This run uses the ASAP7 PDK with modified .lib files. The gates' delay, capacitance and power values were changed, so the results differ from those of the original ASAP7. The other PDK files (.lef, .gds, wire RC) are unchanged.

--- config.mk ---
export PLATFORM = asap7
export DESIGN_NAME = nucleotide_encoder
export DESIGN_NICKNAME = d
export VERILOG_FILES = /design/src/rtl/nucleotide_pkg.sv /design/src/rtl/sync_edge.sv /design/src/rtl/nucleotide_encoder.sv
export SDC_FILE = /design/constraint.sdc
export NUM_CORES = 1
export LEC_CHECK = 0
export ABC_AREA = 1
export BUFFER_PORTS_ARGS = -buffer_cell BUFx2_ASAP7_75t_R
export CORE_MARGIN = 3
export CORE_UTILIZATION = 40
export CORNER = WC
export CTS_CLUSTER_DIAMETER = 8
export CTS_CLUSTER_SIZE = 40
export DETAILED_ROUTE_END_ITERATION = 12
export SKIP_CTS_REPAIR_TIMING = 1
export SLEW_MARGIN = 20
export SYNTH_ARGS = -nofsm -noshare
export SYNTH_HDL_FRONTEND = slang
export SYNTH_SLANG_ARGS = --single-unit
export WC_NLDM_LIB_FILES = /design/modified/asap7sc7p5t_AO_RVT_SS_nldm_211120.lib /design/modified/asap7sc7p5t_INVBUF_RVT_SS_nldm_220122.lib /design/modified/asap7sc7p5t_OA_RVT_SS_nldm_211120.lib /design/modified/asap7sc7p5t_SIMPLE_RVT_SS_nldm_211120.lib /design/modified/asap7sc7p5t_SEQ_RVT_SS_nldm_220123.lib
--- constraint.sdc ---
# times in ps, capacitances in fF
create_clock -name i_w_clk -period 435 [get_ports i_w_clk]
set_input_delay 21.75 -clock i_w_clk [delete_from_list [all_inputs] [get_ports i_w_clk]]
set_output_delay 21.75 -clock i_w_clk [all_outputs]
set_load 2 [all_outputs]
--- src/rtl/nucleotide_pkg.sv ---
// nucleotide_pkg -- shared definitions for the nucleotide encoder.
// Holds the 2-bit symbol codes, the FIFO depth and the pointer/count widths.
// Button bit index equals the symbol code (A=0, C=1, G=2, T=3), so a one-hot
// press vector encodes directly to its code.
package nucleotide_pkg;

  typedef enum logic [1:0] {
    NUC_A = 2'b00,
    NUC_C = 2'b01,
    NUC_G = 2'b10,
    NUC_T = 2'b11
  } nuc_code_t;

  localparam int FIFO_DEPTH = 4;
  localparam int PTR_W      = 2;
  localparam int CNT_W      = 3;

  // One-hot button vector to code; only meaningful when exactly one bit is set.
  function automatic logic [1:0] onehot_to_code(input logic [3:0] oh);
    logic [1:0] code;
    code = NUC_A;
    if (oh[1]) code = NUC_C;
    if (oh[2]) code = NUC_G;
    if (oh[3]) code = NUC_T;
    return code;
  endfunction

endpackage

--- src/rtl/sync_edge.sv ---
// sync_edge -- 2-flop synchronizer followed by a previous-value register and
// a rising-edge detector for one button level.
// Ports:
//   i_w_clk     system clock
//   i_w_reset   async active-high reset; all flops reset to 1 so a button
//               held through reset release never looks like a new press
//   i_w_btn     asynchronous button level
//   o_w_level   synchronized level (second synchronizer flop)
//   o_w_event   one-cycle press event: level=1 while previous value=0
module sync_edge (
  input  logic i_w_clk,
  input  logic i_w_reset,
  input  logic i_w_btn,
  output logic o_w_level,
  output logic o_w_event
);

  logic sync1;
  logic sync2;
  logic prev;

  always_ff @(posedge i_w_clk or posedge i_w_reset) begin
    if (i_w_reset) begin
      sync1 <= 1'b1;
      sync2 <= 1'b1;
      prev  <= 1'b1;
    end else begin
      sync1 <= i_w_btn;
      sync2 <= sync1;
      prev  <= sync2;
    end
  end

  assign o_w_level = sync2;
  assign o_w_event = sync2 & ~prev;

endmodule

--- src/rtl/nucleotide_encoder.sv ---
// nucleotide_encoder -- turns four debounced button levels (A, C, G, T) into a
// stream of 2-bit nucleotide codes held in a 4-entry FIFO.
// Ports:
//   i_w_clk, i_w_reset    clock and async active-high reset
//   i_w_A/G/C/T           debounced button levels
//   i_w_ready             downstream accepts the head symbol this cycle
//   o_r_valid             FIFO non-empty
//   o_r_code              head symbol (00 when empty)
//   o_r_error             one-cycle pulse on an illegal press
//   o_r_overflow          sticky: a symbol was dropped on a full FIFO
//   o_r_count             FIFO occupancy 0..4
//
// Handshake: the head symbol is transferred on a rising clock edge where
// o_r_valid=1 and i_w_ready=1; o_r_code is stable while o_r_valid=1 and not
// popped, and ready with an empty FIFO has no effect.
module nucleotide_encoder
  import nucleotide_pkg::*;
(
  input  logic       i_w_clk,
  input  logic       i_w_reset,
  input  logic       i_w_A,
  input  logic       i_w_G,
  input  logic       i_w_C,
  input  logic       i_w_T,
  input  logic       i_w_ready,
  output logic       o_r_valid,
  output logic [1:0] o_r_code,
  output logic       o_r_error,
  output logic       o_r_overflow,
  output logic [2:0] o_r_count
);

  // Bit index == symbol code.
  logic [3:0] btn;
  logic [3:0] level;
  logic [3:0] evt;

  assign btn = {i_w_T, i_w_G, i_w_C, i_w_A};

  for (genvar i = 0; i < 4; i++) begin : g_btn
    sync_edge u_sync_edge (
      .i_w_clk   (i_w_clk),
      .i_w_reset (i_w_reset),
      .i_w_btn   (btn[i]),
      .o_w_level (level[i]),
      .o_w_event (evt[i])
    );
  end

  // Legal: exactly one event and no other button is held (the pressing
  // button's own level is necessarily 1, so level must equal evt).
  logic evt_onehot;
  logic press_legal;
  logic press_illegal;

  assign evt_onehot    = (evt != 4'b0000) && ((evt & (evt - 4'd1)) == 4'b0000);
  assign press_legal   = evt_onehot && (level == evt);
  assign press_illegal = (evt != 4'b0000) && !press_legal;

  // FIFO state
  logic [1:0]       mem [FIFO_DEPTH];
  logic [PTR_W-1:0] wr_ptr;
  logic [PTR_W-1:0] rd_ptr;
  logic [CNT_W-1:0] count;
  logic             error_q;
  logic             overflow_q;

  logic full;
  logic do_pop;
  logic do_push;
  logic drop;

  assign full    = (count == CNT_W'(FIFO_DEPTH));
  assign do_pop  = (count != '0) && i_w_ready;
  // A pop on the same edge frees a slot, so a full FIFO still accepts.
  assign do_push = press_legal && (!full || do_pop);
  assign drop    = press_legal && full && !do_pop;

  always_ff @(posedge i_w_clk or posedge i_w_reset) begin
    if (i_w_reset) begin
      wr_ptr     <= '0;
      rd_ptr     <= '0;
      count      <= '0;
      error_q    <= 1'b0;
      overflow_q <= 1'b0;
    end else begin
      error_q <= press_illegal;
      if (drop) overflow_q <= 1'b1;
      if (do_push) wr_ptr <= wr_ptr + PTR_W'(1);
      if (do_pop)  rd_ptr <= rd_ptr + PTR_W'(1);
      case ({do_push, do_pop})
        2'b10:   count <= count + CNT_W'(1);
        2'b01:   count <= count - CNT_W'(1);
        default: count <= count;
      endcase
    end
  end

  // Storage needs no reset: it is only observed through a non-zero count.
  always_ff @(posedge i_w_clk) begin
    if (do_push) mem[wr_ptr] <= onehot_to_code(evt);
  end

  assign o_r_valid    = (count != '0);
  assign o_r_code     = o_r_valid ? mem[rd_ptr] : NUC_A;
  assign o_r_error    = error_q;
  assign o_r_overflow = overflow_q;
  assign o_r_count    = count;

endmodule

--- asap7_excerpts/config.mk ---
# Some lines of asap7/config.mk
# The design's config.mk overrides what is set with ?=.
export DONT_USE_CELLS          = *x1p*_ASAP7* *xp*_ASAP7*
export DONT_USE_CELLS          += SDF* ICG*
export IO_PLACER_H             ?= M4
export IO_PLACER_V             ?= M5
export PLACE_DENSITY ?= 0.60
export MIN_ROUTING_LAYER       ?= M2
export MIN_CLK_ROUTING_LAYER   ?= M4
export MAX_ROUTING_LAYER       ?= M7
--- asap7_excerpts/tech.lef ---
# Some lines of asap7/lef/asap7_tech_1x_201209.lef
LAYER M2
  TYPE ROUTING ;
  DIRECTION HORIZONTAL ;
  WIDTH 0.018 ;
  PITCH 0.045 0.036 ;
END M2
LAYER M3
  TYPE ROUTING ;
  DIRECTION VERTICAL ;
  PITCH 0.036 ;
  WIDTH 0.018 ;
END M3
LAYER M4
  TYPE ROUTING ;
  DIRECTION HORIZONTAL ;
  PITCH 0.048 ;
  WIDTH 0.024 ;
END M4
LAYER M5
  TYPE ROUTING ;
  DIRECTION VERTICAL ;
  PITCH 0.048 ;
  WIDTH 0.024 ;
END M5
LAYER M6
  TYPE ROUTING ;
  DIRECTION HORIZONTAL ;
  PITCH 0.064 ;
  WIDTH 0.032 ;
END M6
LAYER M7
  TYPE ROUTING ;
  DIRECTION VERTICAL ;
  PITCH 0.064 ;
  WIDTH 0.032 ;
  TYPE ROUTING ;
  DIRECTION VERTICAL ;
END M7
# Some lines of asap7/lef/asap7sc7p5t_28_R_1x_220121a.lef
SITE asap7sc7p5t
  CLASS CORE ;
  SIZE 0.054 BY 0.270 ;
END asap7sc7p5t
--- asap7_excerpts/setRC.tcl ---
# Some lines of asap7/setRC.tcl
# kohm/um and fF/um, for estimates until the routed wires are extracted.
set_layer_rc -layer M2 -resistance 4.62311E-02 -capacitance 1.84542E-01
set_layer_rc -layer M3 -resistance 3.63251E-02 -capacitance 1.53955E-01
set_layer_rc -layer M4 -resistance 2.03083E-02 -capacitance 1.89434E-01
set_layer_rc -layer M5 -resistance 1.93005E-02 -capacitance 1.71593E-01
set_layer_rc -layer M6 -resistance 1.18619E-02 -capacitance 1.76146E-01
set_layer_rc -layer M7 -resistance 1.25311E-02 -capacitance 1.47030E-01
set_wire_rc -signal -resistance 3.23151E-02 -capacitance 1.73323E-01
set_wire_rc -clock -resistance 5.13971E-02 -capacitance 1.44549E-01
--- asap7_excerpts/modified/cells.lib ---
/* modified .lib: these are not the original PDK's values */
/* An excerpt, not the whole library; the values are the modified ones that the flow read. Cells:
   for some kinds of gate, the type with the most total area after synthesis of the first run. Some
   cells of the worst setup path after synthesis of the first run are included. Delay tables are
   given for some arcs of that path, cut to the rows and columns near its slews and loads. Of an
   arc's conditions, only those that set its delay on the path are kept. The other tables are
   samples, cut to their first index points. Units and nominal conditions, the same in each file,
   are given once. Other cells, attributes and tables are omitted. */
/* /design/modified/asap7sc7p5t_AO_RVT_SS_nldm_211120.lib (modified) */
library (asap7sc7p5t_AO_RVT_SS_nldm_211120) {
  delay_model : table_lookup;
  capacitive_load_unit (1,ff);
  leakage_power_unit : "1pW";
  time_unit : "1ps";
  voltage_unit : "1V";
  input_threshold_pct_fall : 50;
  input_threshold_pct_rise : 50;
  nom_voltage : 0.63;
  output_threshold_pct_fall : 50;
  output_threshold_pct_rise : 50;
  slew_lower_threshold_pct_fall : 10;
  slew_lower_threshold_pct_rise : 10;
  slew_upper_threshold_pct_fall : 90;
  slew_upper_threshold_pct_rise : 90;
  lu_table_template (delay_template_7x7_x1) {
    variable_1 : input_net_transition;
    variable_2 : total_output_net_capacitance;
  }
  power_lut_template (power_template_7x7_x1) {
    variable_1 : input_transition_time;
    variable_2 : total_output_net_capacitance;
  }
  cell (AOI211x1_ASAP7_75t_R) {
    area : 0.17496;
    pin (Y) {
      direction : output;
      function : "(!A1 * !B * !C) + (!A2 * !B * !C)";
      timing () {
        related_pin : "C";
        timing_sense : negative_unate;
        timing_type : combinational;
        when : "(!A1 * A2 * !B)";
        cell_fall (delay_template_7x7_x1) {
          index_1 ("20, 40");
          index_2 ("0.72, 1.44");
          values ( \
            "12.2308, 15.0952", \
            "16.4112, 20.3222" \
          );
        }
      }
    }
    pin (A1) {
      direction : input;
      capacitance : 0.555334;
    }
    pin (A2) {
      direction : input;
      capacitance : 0.615289;
    }
    pin (B) {
      direction : input;
      capacitance : 0.598685;
    }
    pin (C) {
      direction : input;
      capacitance : 0.660219;
    }
  }
  cell (AOI21x1_ASAP7_75t_R) {
    area : 0.11664;
    leakage_power () {
      value : 4051.64;
    }
    pin (Y) {
      direction : output;
      function : "(!A1 * !B) + (!A2 * !B)";
      internal_power () {
        related_pin : "B";
        when : "(!A1 * !A2)";
        rise_power (power_template_7x7_x1) {
          index_1 ("5, 10");
          index_2 ("0.36, 0.72, 1.44");
          values ( \
            "0.214698, 0.217327, 0.219884", \
            "0.210998, 0.212392, 0.216011" \
          );
        }
      }
    }
    pin (A1) {
      direction : input;
      capacitance : 0.751498;
    }
    pin (A2) {
      direction : input;
      capacitance : 0.646307;
    }
    pin (B) {
      direction : input;
      capacitance : 0.778435;
    }
  }
}
/* /design/modified/asap7sc7p5t_INVBUF_RVT_SS_nldm_220122.lib (modified) */
library (asap7sc7p5t_INVBUF_RVT_SS_nldm_211120) {
  lu_table_template (delay_template_7x7_x1) {
    variable_1 : input_net_transition;
    variable_2 : total_output_net_capacitance;
  }
  cell (BUFx12f_ASAP7_75t_R) {
    area : 0.26244;
    leakage_power () {
      value : 14483.7;
    }
    pin (Y) {
      direction : output;
      function : "A";
    }
    pin (A) {
      direction : input;
      capacitance : 1.67536;
    }
  }
  cell (BUFx3_ASAP7_75t_R) {
    area : 0.08748;
    pin (Y) {
      direction : output;
      function : "A";
      timing () {
        related_pin : "A";
        timing_sense : positive_unate;
        timing_type : combinational;
        cell_fall (delay_template_7x7_x1) {
          index_1 ("5, 10");
          index_2 ("2.88, 5.76");
          values ( \
            "22.2686, 26.7428", \
            "23.5566, 28.0125" \
          );
        }
      }
    }
    pin (A) {
      direction : input;
      capacitance : 0.452534;
    }
  }
  cell (INVx1_ASAP7_75t_R) {
    area : 0.04374;
    leakage_power () {
      value : 1145.6;
    }
    pin (Y) {
      direction : output;
      function : "!A";
    }
    pin (A) {
      direction : input;
      capacitance : 0.567191;
    }
  }
  cell (INVx2_ASAP7_75t_R) {
    area : 0.05832;
    pin (Y) {
      direction : output;
      function : "!A";
      timing () {
        related_pin : "A";
        timing_sense : negative_unate;
        timing_type : combinational;
        cell_fall (delay_template_7x7_x1) {
          index_1 ("20, 40, 80");
          index_2 ("1.44, 2.88, 5.76");
          values ( \
            "13.5558, 17.9716, 25.478", \
            "18.2834, 24.4309, 33.7158", \
            "24.6813, 33.4171, 46.338" \
          );
        }
      }
    }
    pin (A) {
      direction : input;
      capacitance : 1.08717;
    }
  }
}
/* /design/modified/asap7sc7p5t_OA_RVT_SS_nldm_211120.lib (modified) */
library (asap7sc7p5t_OA_RVT_SS_nldm_211120) {
  lu_table_template (delay_template_7x7_x1) {
    variable_1 : input_net_transition;
    variable_2 : total_output_net_capacitance;
  }
  cell (OAI22x1_ASAP7_75t_R) {
    area : 0.1458;
    leakage_power () {
      value : 4288.25;
    }
    pin (Y) {
      direction : output;
      function : "(!A1 * !A2) + (!B1 * !B2)";
      timing () {
        related_pin : "A1";
        timing_sense : negative_unate;
        timing_type : combinational;
        cell_rise (delay_template_7x7_x1) {
          index_1 ("5, 10, 20");
          index_2 ("0.72, 1.44");
          values ( \
            "11.5175, 15.0817", \
            "12.4099, 16.0129", \
            "14.1702, 17.7556" \
          );
        }
      }
    }
    pin (A1) {
      direction : input;
      capacitance : 1.02583;
    }
    pin (A2) {
      direction : input;
      capacitance : 1.16978;
    }
    pin (B1) {
      direction : input;
      capacitance : 0.936181;
    }
    pin (B2) {
      direction : input;
      capacitance : 1.08001;
    }
  }
}
/* /design/modified/asap7sc7p5t_SIMPLE_RVT_SS_nldm_211120.lib (modified) */
library (asap7sc7p5t_SIMPLE_RVT_SS_nldm_211120) {
  lu_table_template (delay_template_7x7_x1) {
    variable_1 : input_net_transition;
    variable_2 : total_output_net_capacitance;
  }
  power_lut_template (power_template_7x7_x1) {
    variable_1 : input_transition_time;
    variable_2 : total_output_net_capacitance;
  }
  cell (AND2x4_ASAP7_75t_R) {
    area : 0.1458;
    leakage_power () {
      value : 5736.49;
    }
    pin (Y) {
      direction : output;
      function : "(A * B)";
      timing () {
        related_pin : "A";
        timing_sense : positive_unate;
        timing_type : combinational;
        cell_rise (delay_template_7x7_x1) {
          index_1 ("5, 10");
          index_2 ("2.88, 5.76");
          values ( \
            "26.0223, 31.3717", \
            "27.367, 32.7021" \
          );
        }
      }
    }
    pin (A) {
      direction : input;
      capacitance : 0.743194;
    }
    pin (B) {
      direction : input;
      capacitance : 0.713601;
    }
  }
  cell (NAND2x1_ASAP7_75t_R) {
    area : 0.08748;
    leakage_power () {
      value : 1509.45;
    }
    pin (Y) {
      direction : output;
      function : "(!A) + (!B)";
      timing () {
        related_pin : "A";
        timing_sense : negative_unate;
        timing_type : combinational;
        cell_rise (delay_template_7x7_x1) {
          index_1 ("40, 80");
          index_2 ("0.72, 1.44, 2.88");
          values ( \
            "24.8835, 29.9395, 38.748", \
            "33.5977, 40.4983, 51.8174" \
          );
        }
      }
    }
    pin (A) {
      direction : input;
      capacitance : 0.712172;
    }
    pin (B) {
      direction : input;
      capacitance : 0.711822;
    }
  }
  cell (NOR2x1_ASAP7_75t_R) {
    area : 0.08748;
    leakage_power () {
      value : 1541.88;
    }
    pin (Y) {
      direction : output;
      function : "(!A * !B)";
      timing () {
        related_pin : "B";
        timing_sense : negative_unate;
        timing_type : combinational;
        cell_rise (delay_template_7x7_x1) {
          index_1 ("10, 20, 40");
          index_2 ("0.72, 1.44, 2.88, 5.76, 11.52");
          values ( \
            "10.6615, 14.4271, 21.7794, 36.2909, 65.3396", \
            "13.0459, 16.7852, 24.1907, 38.7047, 67.5367", \
            "16.1896, 21.2209, 29.1986, 43.6996, 72.6224" \
          );
        }
      }
      internal_power () {
        related_pin : "B";
        rise_power (power_template_7x7_x1) {
          index_1 ("5, 10, 20");
          index_2 ("0.72, 1.44, 2.88");
          values ( \
            "0.347382, 0.352438, 0.355214", \
            "0.338068, 0.344133, 0.349206", \
            "0.330555, 0.335488, 0.343062" \
          );
        }
      }
    }
    pin (A) {
      direction : input;
      capacitance : 0.911999;
    }
    pin (B) {
      direction : input;
      capacitance : 0.926984;
    }
  }
  cell (OR3x1_ASAP7_75t_R) {
    area : 0.08748;
    leakage_power () {
      value : 1958.84;
    }
    pin (Y) {
      direction : output;
      function : "(A) + (B) + (C)";
      timing () {
        related_pin : "A";
        timing_sense : positive_unate;
        timing_type : combinational;
        cell_rise (delay_template_7x7_x1) {
          index_1 ("5, 10");
          index_2 ("0.72, 1.44, 2.88");
          values ( \
            "20.2133, 25.3341, 35.1465", \
            "22.0458, 27.1917, 37.0504" \
          );
        }
      }
    }
    pin (A) {
      direction : input;
      capacitance : 0.477786;
    }
    pin (B) {
      direction : input;
      capacitance : 0.444486;
    }
    pin (C) {
      direction : input;
      capacitance : 0.444939;
    }
  }
  cell (TIEHIx1_ASAP7_75t_R) {
    area : 0.04374;
    leakage_power () {
      value : 1.68149;
    }
    pin (H) {
      direction : output;
      function : "1";
    }
  }
  cell (XOR2x2_ASAP7_75t_R) {
    area : 0.16038;
    leakage_power () {
      value : 4213.16;
    }
    pin (Y) {
      direction : output;
      function : "(A * !B) + (!A * B)";
      timing () {
        related_pin : "A";
        timing_sense : positive_unate;
        timing_type : combinational;
        when : "!B";
        cell_rise (delay_template_7x7_x1) {
          index_1 ("5, 10");
          index_2 ("1.44, 2.88");
          values ( \
            "29.8049, 35.3138", \
            "31.1191, 36.6163" \
          );
        }
      }
    }
    pin (A) {
      direction : input;
      capacitance : 0.804892;
    }
    pin (B) {
      direction : input;
      capacitance : 0.856098;
    }
  }
}
/* /design/modified/asap7sc7p5t_SEQ_RVT_SS_nldm_220123.lib (modified) */
library (asap7sc7p5t_SEQ_RVT_SS_nldm_220123) {
  lu_table_template (delay_template_7x7) {
    variable_1 : input_net_transition;
    variable_2 : total_output_net_capacitance;
  }
  power_lut_template (passive_power_template_7x1) {
    variable_1 : input_transition_time;
  }
  cell (DFFASRHQNx1_ASAP7_75t_R) {
    area : 0.37908;
    leakage_power () {
      value : 5165.66;
    }
    pin (QN) {
      direction : output;
      function : "IQN";
      timing () {
        related_pin : "CLK";
        timing_sense : non_unate;
        timing_type : rising_edge;
        cell_fall (delay_template_7x7) {
          index_1 ("5, 10, 20");
          index_2 ("1.44, 2.88, 5.76");
          values ( \
            "99.5652, 115.322, 138.133", \
            "101.622, 117.383, 140.177", \
            "105.705, 121.471, 144.276" \
          );
        }
      }
    }
    pin (CLK) {
      direction : input;
      capacitance : 0.433982;
      internal_power () {
        when : "(!D * !RESETN * !SETN * !QN)";
        rise_power (passive_power_template_7x1) {
          index_1 ("5, 10");
          values ( \
            "0.235617, 0.233873" \
          );
        }
      }
    }
    pin (D) {
      direction : input;
      capacitance : 0.527811;
    }
    pin (RESETN) {
      direction : input;
      capacitance : 0.704025;
    }
    pin (SETN) {
      direction : input;
      capacitance : 1.02641;
    }
    ff (IQN,IQNN) {
      clear : "!SETN";
      clocked_on : "CLK";
      next_state : "!D";
      preset : "!RESETN";
    }
  }
}
(results with the modified .lib)
After elaboration in Yosys (flattened, before gate mapping) --
Memory sizes are Yosys's and may differ from the RTL's. Cells that the tools add are included.
Word-level totals: input bits 7, bits in writable memories 8, register bits after elaboration 21, logic and storage cells 59, bits in latches 0, output and inout port bits 8, memories 1, ROM bits 0
Operators by class: multipliers 0, div/mod/pow operators 0, shift-type cells 0, bitwise logic cells 9, magnitude comparators 0, reductions and logical operators 15, muxes and demuxes 8, equal/unequal tests 4, $add $sub $neg 5
Memory list:
- mem | depth 4, bits a word 2, read ports 1, clocked after memory_dff 0, wr ports 1, RTL line nucleotide_encoder.sv:61 | logic [1:0] mem [FIFO_DEPTH];
Operators by type and width (count):
- 2-bit two-way mux | 4
- 1-bit logical AND | 7
- 3-bit case mux with 2 select lines | 1
- 2-bit by 1-bit adder with 2-bit output (second input constant) | 2
- 1-bit AND | 4
- 4-bit AND | 1
- 4-bit == test | 1
- 4-bit logical NOT | 1
- 1-bit inverter | 4
- 4-bit nonzero test | 1
- 4-bit by 1-bit subtractor with 4-bit output (second input constant) | 1
- 3-bit by 1-bit adder with 3-bit output (second input constant) | 1
- 3-bit == test (second input constant) | 1
- 1-bit logical NOT | 3
- 1-bit two-way mux | 3
- 3-bit nonzero test | 1
- 3-bit by 1-bit subtractor with 3-bit output (second input constant) | 1
- 2-bit by 1-bit == test with 1-bit output (second input constant) | 1
- 2-bit == test (second input constant) | 1
- 2-bit nonzero test | 1
- 1-bit logical OR | 1

Logic depth before layout (Yosys ltp) --
Gate-level depths: netlist of the first run.
depth in word-level cells 10, mapped depth 11, depth with buffers taken out 9

Cells and area by module --
Synthesis of the first run repeated with hierarchy kept, for this count alone.
Second synthesis, totals: cells, all modules 172, area, all modules 24.436 um2
By module, submodules not included:
- nucleotide_encoder | sequential area each 5.745 um2, instances 1, area each 18.196 um2, cells an instance 136
- sync_edge | sequential area each 1.137 um2, instances 4, area each 1.560 um2, cells an instance 9

Least setup slack after synthesis of the first run --
No wires, ideal clock.
kind register to register, start point register count[1], in the netlist o_r_count[1], end point register count[2], in the netlist o_r_count[2], buffers on the path 1, setup slack 55.6 ps, stages on the path, launching flop included 10, arrival 340.6 ps, library setup time 38.8 ps, period minus slack after synthesis 379.4 ps, required time 396.2 ps, cell sequence DFFASRHQNx1 NAND2x1 NOR2x1 NOR2x1 INVx2 AO21x1 BUFx3 NOR2x1 AOI211x1 NOR2x1
On the way: cells in the longest elaborated chain, start to end 6, elaborated cells on any way between the ends 12, classes of those cells add/sub (2); eq/ne (3); mux (1); reduce/logical (6)
RTL lines:
- start: declaration | RTL line nucleotide_encoder.sv:64 | logic [CNT_W-1:0] count;
- start signal: assignment | RTL line nucleotide_encoder.sv:92 | 2'b10: count <= count + CNT_W'(1);
- start signal: assignment | RTL line nucleotide_encoder.sv:93 | 2'b01: count <= count - CNT_W'(1);
- start signal: assignment | RTL line nucleotide_encoder.sv:94 | default: count <= count;
- 3-bit == test or 3-bit nonzero test (tied branches) | RTL line nucleotide_encoder.sv:73, nucleotide_encoder.sv:74
- 1-bit logical NOT or 1-bit logical AND (tied branches) | RTL line nucleotide_encoder.sv:76, nucleotide_encoder.sv:74
- 1-bit logical OR | RTL line nucleotide_encoder.sv:76 | assign do_push = press_legal && (!full || do_pop);
- 1-bit logical AND | RTL line nucleotide_encoder.sv:76
- 2-bit by 1-bit == test with 1-bit output or 2-bit == test (tied branches) | RTL line nucleotide_encoder.sv:91 | case ({do_push, do_pop})
- 3-bit case mux with 2 select lines or 2-bit nonzero test (tied branches)
Several ways; a longest one is shown, not always the timed one. A chain may end at the register's enable or synchronous reset.

Final worst setup path of the first run --
start point register g_btn[3].u_sync_edge.sync2, end point memory mem[1][1]
On the way: cells in the longest elaborated chain, start to end 9, elaborated cells on any way between the ends 13, classes of those cells add/sub (1); eq/ne (1); mux (4); bitwise (2); reduce/logical (5)
RTL lines:
- start: declaration | RTL line sync_edge.sv:19 | logic sync2;
- start signal: assignment | RTL line sync_edge.sv:29 | sync2 <= sync1;
- 1-bit AND | RTL line sync_edge.sv:35 | assign o_w_event = sync2 & ~prev;
- 4-bit by 1-bit subtractor with 4-bit output | RTL line nucleotide_encoder.sv:56 | assign evt_onehot = (evt != 4'b0000) && ((evt & (evt - 4'd1)) == 4'b0000);
- 4-bit AND | RTL line nucleotide_encoder.sv:56
- 4-bit logical NOT | RTL line nucleotide_encoder.sv:56
- 1-bit logical AND | RTL line nucleotide_encoder.sv:56
- 1-bit logical AND | RTL line nucleotide_encoder.sv:57 | assign press_legal = evt_onehot && (level == evt);
- 1-bit logical AND | RTL line nucleotide_encoder.sv:76
- 1-bit two-way mux | RTL line nucleotide_encoder.sv:101 | if (do_push) mem[wr_ptr] <= onehot_to_code(evt);
- 1-bit two-way mux (implied by the code) | RTL line nucleotide_encoder.sv:101
- end: declaration | RTL line nucleotide_encoder.sv:61
Several ways; a longest one is shown, not always the timed one. The select of a mux whose other input is x is not followed.

The excerpt's cells in the synthesized netlist of the first run --
Cells by type:
- DFFASRHQNx1 | count 21, total area 7.961 um2
- AOI21x1 | count 17, total area 1.983 um2
- NOR2x1 | count 18, total area 1.575 um2
- INVx1 | count 26, total area 1.137 um2
- NAND2x1 | count 12, total area 1.050 um2
- XOR2x2 | count 4, total area 0.642 um2
- OAI22x1 | count 4, total area 0.583 um2
- BUFx12f | count 2, total area 0.525 um2
- BUFx3 | count 3, total area 0.262 um2
- INVx2 | count 4, total area 0.233 um2
- AOI211x1 | count 1, total area 0.175 um2
- AND2x4 | count 1, total area 0.146 um2
- OR3x1 | count 1, total area 0.087 um2
- TIEHIx1 | count 1, total area 0.044 um2
- other types (14) | count 45, total area 6.546 um2
- all cells | count 160, total area 22.949 um2

Cell delays on the worst setup path before layout of the first run --
No wires, ideal clock.
Start of the path: kind register to register, launch clock arrival 0.0 ps
Arc by arc:
- DFFASRHQNx1 | arc CLK -> QN, edge in and out rise -> fall, input slew 0.0 ps, load capacitance 3.22 fF, cell delay 116.0 ps
- NAND2x1 | arc A -> Y, edge in and out fall -> rise, input slew 70.3 ps, load capacitance 2.86 fF, cell delay 48.5 ps
- NOR2x1 | arc B -> Y, edge in and out rise -> fall, input slew 57.3 ps, load capacitance 3.05 fF, cell delay 31.8 ps
- NOR2x1 | arc B -> Y, edge in and out fall -> rise, input slew 34.2 ps, load capacitance 3.43 fF, cell delay 30.5 ps
- INVx2 | arc A -> Y, edge in and out rise -> fall, input slew 45.6 ps, load capacitance 1.94 fF, cell delay 21.4 ps
- AO21x1 | arc B -> Y, edge in and out fall -> fall, input slew 21.9 ps, load capacitance 0.45 fF, cell delay 25.9 ps
- BUFx3 | arc A -> Y, edge in and out fall -> fall, input slew 9.8 ps, load capacitance 3.79 fF, cell delay 24.9 ps
- NOR2x1 | arc B -> Y, edge in and out fall -> rise, input slew 16.0 ps, load capacitance 1.23 fF, cell delay 14.7 ps
- AOI211x1 | arc C -> Y, edge in and out rise -> fall, input slew 22.1 ps, load capacitance 0.93 fF, cell delay 13.5 ps
- NOR2x1 | arc B -> Y, edge in and out fall -> rise, input slew 29.6 ps, load capacitance 0.53 fF, cell delay 13.4 ps
End of the path: arrival 340.6 ps, required time 396.2 ps, setup slack 55.6 ps

(results with the modified .lib)
==> impl_metrics.tcl, run 1 <==
set metrics [dict create \
    portBuffers 14 \
    reg2reg_from "g_btn[3].u_sync_edge.o_w_level" \
    cts_inserted_buffers 5 \
    worstPathMaxFanout 6 \
    relSlewSlack 0.6171 \
    ys_ff_latch 29 \
    synth_top_area_cell "DFFASRHQNx1" \
    crit_path_start_kind "flop" \
    finalSetupViolations 0 \
    io_pins 15 \
    netlist_instances 160 \
    overflow 0 \
    rows 27 \
    root_buffer "BUFx2" \
    maxSlewViolCount 0 \
    drc_errors 0 \
    setup_ws_ps 45.21 \
    drtAntennaViolNets 0 \
    fillCellCount 301 \
    power.leakage_nw 362.3 \
    area_delta_synth_final_pct 22.68 \
    clk_latency_ps 57 \
    start_util 0.4194 \
    skew_ps 6.062 \
    antennaDiodeCount 0 \
    post-route-period-util 0.8961 \
    fin_area_um2 28.15 \
    grt_max_degree 22 \
    track_usage 0.02500 \
    rrSetupSlack_ps 45 \
    wirelength_um 350 \
    drive_gt1_frac 0.2911 \
    avgSynthCellArea_um2 0.1434 \
    irDropWorstVdd_mv 2.458 \
    dp_slack_ps 48.21 \
    via_per_inst 5.199 \
    clock_sinks 29 \
    grt_pass1_wl_um 588 \
    grt_pass1_vias 1328 \
    vias 1388 \
    dieArea_um2 184.3 \
    cp-end-kind "flop" \
    required_ps 472 \
    die_w_um 13.57 \
    hold_viol 0 \
    syn_area_um2 22.95 \
    place_area_um2 26.14 \
    htreeDepth 2 \
    synth_seq_area_share 0.4485 \
    finalPower_mw 0.3183 \
    ys_async_sr_fraction 0.7241 \
    crit_type "reg -> reg" \
    synth_commonest_cells "26 x INVx1, 21 x DFFASRHQNx1, 18 x NOR2x1" \
    rsz0062_at_grt "no" \
    clk_path_buf_depth 2 \
    synth_area_leaders "DFFASRHQNx1 35%, DFFHQNx1 10%, AOI21x1 8.6%" \
    final_nets 219 \
    status "complete, no violations" \
    power-per-cell-area_nw_per_um2 11310 \
    fin_setup_tns_ps 0 \
    core_area_um2 54.72 \
    critPathArrivalTime_ps 427 \
    dr.pass1.iters 2 \
    max_cap_viol_count 0 \
    synth_top_flop_cell "DFFASRHQNx1" \
    tightest_slew_ps 122.5 \
    period_needed_ps 389.8 \
    yosys_warnings 1 \
    worstSetupStartpoint "g_btn[3].u_sync_edge.o_w_level" \
    post_drt_wl_per_cell_um 1.311 \
    synth_most_common_cell "INVx1" \
    max_freq_mhz 2565 \
    clk_pin_slew_ps 40 \
    hold_path.class "in -> reg" \
    first_iter_violations 47 \
    dp_hpwl_um 288.1 \
    cts_tree "built" \
    gp_congestion 0.5356 \
    ys_types 28 \
    synth_top_area_frac 0.3469 \
    die_h_um 13.57 \
    worstHoldStart "i_w_A" \
]
==> flip-flops by register name (all words and copies together), names as in the netlist <==
register,count
o_r_overflow,1
mem,8
rd_ptr,2
g_btn.u_sync_edge.sync1,4
o_r_error,1
g_btn.u_sync_edge.o_w_level,4
o_r_count,3
wr_ptr,2
g_btn.u_sync_edge.prev,4
==> critical path: stages (launching register included) <==
cell and delay, ps:
DFFASRHQNx1 140, BUFx6f 39, NOR2x1 13, INVx1 16
NAND2x1 19, NOR2x1 20, NAND3x2 40, BUFx6f 34
NOR2x2 14, NOR2x1 13, AO21x1 18
==> layout make-up <==
class                   instances  area, um^2  area share
tie cells                      21      0.9185     0.03263
clock inverters                 2      0.1895    0.006732
multi-input cells              90       10.00      0.3553
well taps                      54       1.575     0.05593
repair buffers                 33       2.770     0.09839
flip-flops and latches         29       10.29      0.3656
clock buffers                   6      0.8019     0.02848
inverters                      32       1.604     0.05697
==> cells by family (layout without fill, tap and decap cells) <==
kind of cell,Yosys count,count (layout),share of synthesized area
compound gates,44,44,0.2166
flops,29,29,0.4485
xor+xnor,4,4,0.02795
buf+inv,40,73,0.1137
simple gates,42,42,0.1912
other cells,1,21,0.001906
==> report_power, final <==
part           switching (mW)  internal (mW)  leakage [nW]
Clock                  0.0236         0.0464          23.9
Combinational          0.0575         0.0760           238
Sequential             0.0163         0.0981           100
==> cell usage in the layout (no fill, tap or decap), types with 2 or more instances in the layout <==
cell type and count:
AO21x1 13, AOI21x1 17, AOI22x1 2, BUFx2 33, BUFx6f 5, DFFASRHQNx1 21, DFFHQNx1 8, INVx1 26
INVx2 4, INVx6 2, NAND2x1 12, NAND3x1 2, NOR2x1 18, NOR2x2 4, OA21x2 3, OAI21x1 3
OAI22x1 4, TIEHIx1 21, XOR2x2 4
==> through the flow <==
| stage | util | hold slack [ps] | std cells |
|---|---|---|---|
| final | 0.5145 | 8.386 | 267 |
| after global routing | 0.5145 | 2.261 | 267 |
| after CTS | 0.4959 | -52.56 | 253 |
| after detailed placement | 0.4778 | 21.47 | 245 |
| after global placement | 0.4778 | 21.37 | 245 |
| after floorplan | - | 0.8189 | 180 |
==> path summary, 6_finish.rpt <==
path,cells after the start,endpoint
hold / removal,4,g_btn[0].u_sync_edge.sync1
min in group asynchronous,5,g_btn[2].u_sync_edge.sync1
hold reg to reg,1,g_btn[0].u_sync_edge.o_w_level
max in group asynchronous,5,g_btn[1].u_sync_edge.prev
setup / recovery,10,mem[1][1]
setup reg to reg,10,mem[1][1]
==> layer usage <==
layer  global-route usage  routed length, um  up-vias
M7                      0                  0        -
M6                      0                  0        0
M5               0.007738                  9        0
M1                      -                  -      578
M4                0.01718                 35       10
M2                0.04850                130      758
M3                0.04875                175       42
Note: power is estimated with default switching activity, not from simulation.
==> run 2: changes to the inputs <==
==> constraint.sdc (replaced) <==
# times in ps, capacitances in fF
create_clock -name i_w_clk -period 435 [get_ports i_w_clk]
set_input_delay 65.25 -clock i_w_clk [delete_from_list [all_inputs] [get_ports i_w_clk]]
set_output_delay 65.25 -clock i_w_clk [all_outputs]
set_load 2 [all_outputs]
(results with the modified .lib)
==> run 2 against run 1 <==
Net effect: first-iteration DRC count decreased by 6.4%; combinational power about the same; utilization shrank 1.3 points; clock skew is 0.11 ps higher; routed wire length shrank 1.7%; final area down 2.6%; clock-buffer cell count unchanged; sequential power is essentially flat; worst hold slack improved by 3.8 ps; largest cell class unchanged; largest power group unchanged.
==> impl_metrics.tcl, run 2 (synthesized netlist as in run 1, its figures left out) <==
set metrics [dict create \
    clk_pin_slew_ps 40 \
    skew_ps 6.167 \
    mostFrequentLayoutCell "INVx1" \
    wirelength_um 344 \
    clk_path_buf_depth 2 \
    crit_type "reg -> reg" \
    fillCellCount 303 \
    max_cap_viol_count 0 \
    drtAntennaViolNets 0 \
    dieArea_um2 184.3 \
    worstSetupStartpoint "g_btn[3].u_sync_edge.o_w_level" \
    die_h_um 13.57 \
    clk_latency_ps 57 \
    root_buffer "BUFx2" \
    io_pins 15 \
    rows 27 \
    final_nets 209 \
    first_iter_violations 44 \
    drc_errors 0 \
    portBuffers 14 \
    die_w_um 13.57 \
    required_ps 472 \
    dr.pass1.iters 2 \
    relSlewSlack 0.6171 \
    gp_congestion 0.5356 \
    finalSetupViolations 0 \
    dp.cells 245 \
    max_freq_mhz 2565 \
    core_area_um2 54.72 \
    largest_register "mem" \
    grt_max_degree 22 \
    area_delta_synth_final_pct 19.50 \
    crit_path_start_kind "flop" \
    track_usage 0.02500 \
    grt_pass1_vias 1328 \
    power.leakage_nw 350.2 \
    clock_sinks 29 \
    rsz0062_at_grt "no" \
    multi_input_area_um2 10.00 \
    fin_setup_tns_ps 0 \
    irDropWorstVdd_mv 2.454 \
    reg2reg_from "g_btn[3].u_sync_edge.o_w_level" \
    hold_path.class "in -> reg" \
    cts_tree "built" \
    post-route-period-util 0.8962 \
    start_util 0.4194 \
    cp-end-kind "flop" \
    power-per-cell-area_nw_per_um2 11550 \
    period_needed_ps 389.8 \
    htreeDepth 2 \
    post_drt_wl_per_cell_um 1.339 \
    vias 1349 \
    maxSlewViolCount 0 \
    worstPathMaxFanout 6 \
    final_cell_mix "26 x INVx1, 23 x BUFx2, 21 x DFFASRHQNx1, 21 x TIEHIx1, 18 x NOR2x1" \
    grt_pass1_wl_um 588 \
    finalPower_mw 0.3167 \
    dp_hpwl_um 288.1 \
    cts_inserted_buffers 5 \
    worstHoldStart "i_w_T" \
    status "complete, no violations" \
    overflow 0 \
    tightest_slew_ps 122.5 \
    antennaDiodeCount 0 \
    final_cells 257 \
    hold_viol 0 \
    regArea_um2 10.29 \
    drive_gt1_frac 0.2562 \
    via_per_inst 5.249 \
    critPathArrivalTime_ps 427 \
    largest_reg_flops 8 \
]
run 2: worst max-delay path: stages, from the launching register on:
cell and delay, ps:
DFFASRHQNx1 140, BUFx6f 39, NOR2x1 13, INVx1 16, NAND2x1 19, NOR2x1 20, NAND3x2 40, BUFx6f 34
NOR2x2 14, NOR2x1 13, AO21x1 18
run 2: routing by layer:
layer  track usage  vias to the layer above  wire length, um
M1               -                      558                -
M2         0.04850                      742              128
M3         0.04875                       39              169
M4         0.01718                       10               35
M5        0.007738                        0                9
M6               0                        0                0
M7               0                        -                0
run 2: worst paths after layout:
check	cells after the start	slack [ps]	to
min in group asynchronous	3	19	g_btn[2].u_sync_edge.sync1
max in group asynchronous	3	367	g_btn[1].u_sync_edge.prev
min	2	12	g_btn[3].u_sync_edge.sync1
max reg2reg	10	45	mem[1][1]
min reg2reg	1	75	g_btn[0].u_sync_edge.o_w_level
max	10	45	mem[1][1]
run 2: where the power goes:
part | switching [mW] | total [mW] | internal [mW]
Clock | 0.0236 | 0.0701 | 0.0464
Combinational | 0.0573 | 0.132 | 0.0746
Sequential | 0.0163 | 0.115 | 0.0981
Total | 0.0972 | 0.317 | 0.219
run 2: layout make-up:
type                            instances  share of cell area
Multi-Input combinational cell         90              0.3647
Timing Repair Buffer                   23             0.07443
Tap cell                               54             0.05742
Tie cell                               21             0.03349
Inverter                               32             0.05848
Clock buffer                            6             0.02924
Sequential cell                        29              0.3753
Clock inverter                          2            0.006911
run 2: metrics by stage:
stage                     setup WS, ps  utilization  instance area, um^2  hold slack [ps]
after floorplan                  55.60            -                23.82            44.32
after global placement           53.37       0.4778                26.14            64.87
after detailed placement         48.21       0.4778                26.14            64.97
after CTS                        41.47       0.4959                27.13           -9.059
after global routing             29.31       0.5012                27.43            4.707
final                            45.17       0.5012                27.43            12.20
==> run 3: changes to the inputs <==
--- a/config.mk
+++ b/config.mk
@@ -13,6 +13,7 @@
 export CTS_CLUSTER_DIAMETER = 8
 export CTS_CLUSTER_SIZE = 40
 export DETAILED_ROUTE_END_ITERATION = 12
+export GPL_TIMING_DRIVEN = 0
 export SKIP_CTS_REPAIR_TIMING = 1
 export SLEW_MARGIN = 20
 export SYNTH_ARGS = -nofsm -noshare
(results with the modified .lib)
==> run 3 against run 2 <==
Net effect: clock skew shrank 1.4 ps; clock-buffer cell count grew 2; largest power group unchanged; first-iteration DRC count grew 80%; critical path depth shrank 1; clock power shrank 25%; setup slack lost 14 ps; routed wire length is the same; worst hold slack gained 0.36 ps; total power shrank 3.6%; register-to-register slack lost 14 ps; die area is the same; non-clock buffer count grew 4; critical endpoint is now o_r_count[2].
==> impl_metrics.tcl, run 3 (synthesized netlist as in run 1, its figures left out) <==
set metrics [dict create \
    status "complete, no violations" \
    crit_buf_inv 2 \
    clock_sinks 29 \
    antennaDiodeCount 0 \
    crit_type "reg -> reg" \
    cp_common_cell "NOR2x1" \
    clk_latency_ps 54 \
    hold_path.class "in -> async" \
    die_w_um 13.57 \
    period_needed_ps 404.2 \
    max_freq_mhz 2474 \
    dp.cells 249 \
    htreeDepth 2 \
    reg2reg_from "o_r_count[1]" \
    path_delay_family "simple AND/OR/NAND/NOR gates" \
    largest_reg_flops 8 \
    post_drt_wl_per_cell_um 1.318 \
    slowest_stage "DFFASRHQNx1" \
    worstPathMaxFanout 5 \
    use_m3 0.04792 \
    final_cell_mix "27 x BUFx2, 25 x INVx1, 21 x DFFASRHQNx1, 21 x TIEHIx1, 18 x NOR2x1" \
    critPathMaxStageDelay_ps 131 \
    die_h_um 13.57 \
    dp_hpwl_um 290.1 \
    tightest_slew_ps 103.0 \
    max_cap_viol_count 0 \
    drive_gt1_frac 0.2754 \
    fin_setup_tns_ps 0 \
    first_iter_violations 79 \
    crit_path_start_kind "flop" \
    clk_pin_slew_ps 32 \
    power-per-cell-area_nw_per_um2 11010 \
    grt_util_m2 0.04789 \
    cp.depth 9 \
    root_buffer "BUFx2" \
    finalSetupViolations 0 \
    grt_max_degree 14 \
    post-route-period-util 0.9291 \
    wirelength_um 344 \
    start_util 0.4194 \
    track_usage 0.02466 \
    hold_viol 0 \
    critPathArrivalTime_ps 427 \
    drtAntennaViolNets 0 \
    mostFrequentLayoutCell "BUFx2" \
    irDropWorstVdd_mv 2.136 \
    core_area_um2 54.72 \
    grt_pass1_wl_um 579 \
    relSlewSlack 0.6780 \
    power.leakage_nw 353.2 \
    grt_pass1_vias 1314 \
    clk_path_buf_depth 2 \
    rsz0062_at_grt "no" \
    regToRegEndpoint "o_r_count[2]" \
    required_ps 458 \
    cp-end-kind "flop" \
    finalPower_mw 0.3051 \
    fillCellCount 287 \
    dieArea_um2 184.3 \
    worstPathCellList "NAND2x1 > NOR2x1 > NOR2x1 > INVx2 > AO21x1 > BUFx3 > NOR2x1 > AOI211x1 > NOR2x1" \
    busiest_layer "M3" \
    final_cells 261 \
    dr.pass1.iters 2 \
    maxSlewViolCount 0 \
    cts_inserted_buffers 5 \
    vias 1368 \
    gp_congestion 0.5400 \
    fin_util 0.5065 \
    grtUsagem4 0.01675 \
    area_delta_synth_final_pct 20.77 \
    portBuffers 14 \
    cts_tree "built" \
    via_per_inst 5.241 \
    rows 27 \
    skew_ps 4.741 \
    io_pins 15 \
    largest_register "mem" \
    overflow 0 \
    rrSetupSlack_ps 31 \
    r2r_cells 9 \
    drc_errors 0 \
    final_nets 213 \
]
run 3: cell types whose count changed in the layout (fill, tap and decap cells not counted):
| cell | delta |
|---|---|
| BUFx10 | +1 |
| BUFx12f | +3 |
| BUFx2 | +4 |
| BUFx24 | -1 |
| BUFx3 | +4 |
| BUFx6f | -5 |
| INVx1 | -1 |
| INVx2 | +1 |
| INVx4 | -1 |
| INVx5 | -1 |
run 3: layer usage:
| metal | up-vias | wire, um |
|---|---|---|
| M7 | - | 0 |
| M6 | 0 | 0 |
| M5 | 0 | 8 |
| M4 | 9 | 32 |
| M3 | 40 | 168 |
| M2 | 753 | 134 |
| M1 | 566 | - |
run 3: layout make-up:
| type | instances | area, um^2 | share of cell area |
|---|---|---|---|
| Tie cell | 21 | 0.9185 | 0.03314 |
| Tap cell | 54 | 1.575 | 0.05681 |
| Timing Repair Buffer | 19 | 1.575 | 0.05681 |
| Clock buffer | 8 | 0.7290 | 0.02630 |
| Inverter | 32 | 1.618 | 0.05839 |
| Sequential cell | 29 | 10.29 | 0.3714 |
| Buffer | 8 | 1.006 | 0.03630 |
| Multi-Input combinational cell | 90 | 10.00 | 0.3609 |
run 3: how the worst max path moves through the flow:
stage                  from           end  slack [ps]
5_1_grt        o_r_count[1]  o_r_count[2]          16
4_1_cts        o_r_count[1]  o_r_count[2]          29
2_1_floorplan  o_r_count[1]  o_r_count[2]          56
3_3_place_gp   o_r_count[1]  o_r_count[2]          36
3_5_place_dp   o_r_count[1]  o_r_count[2]          34
6_report       o_r_count[1]  o_r_count[2]          31
run 3: metrics by stage:
step	hold WS, ps	area [um^2]	worst slack (ps)
3_3_place_gp	64.88	26.42	35.55
6_report	12.56	27.72	30.84
2_1_floorplan	44.32	23.82	55.60
5_1_grt	8.276	27.72	16.38
3_5_place_dp	64.98	26.70	33.53
4_1_cts	-3.297	27.43	28.74
run 3: where the power goes:
part,switching [mW],internal (mW)
logic,0.0601,0.0797
clock network,0.0192,0.0333
registers,0.0140,0.0984
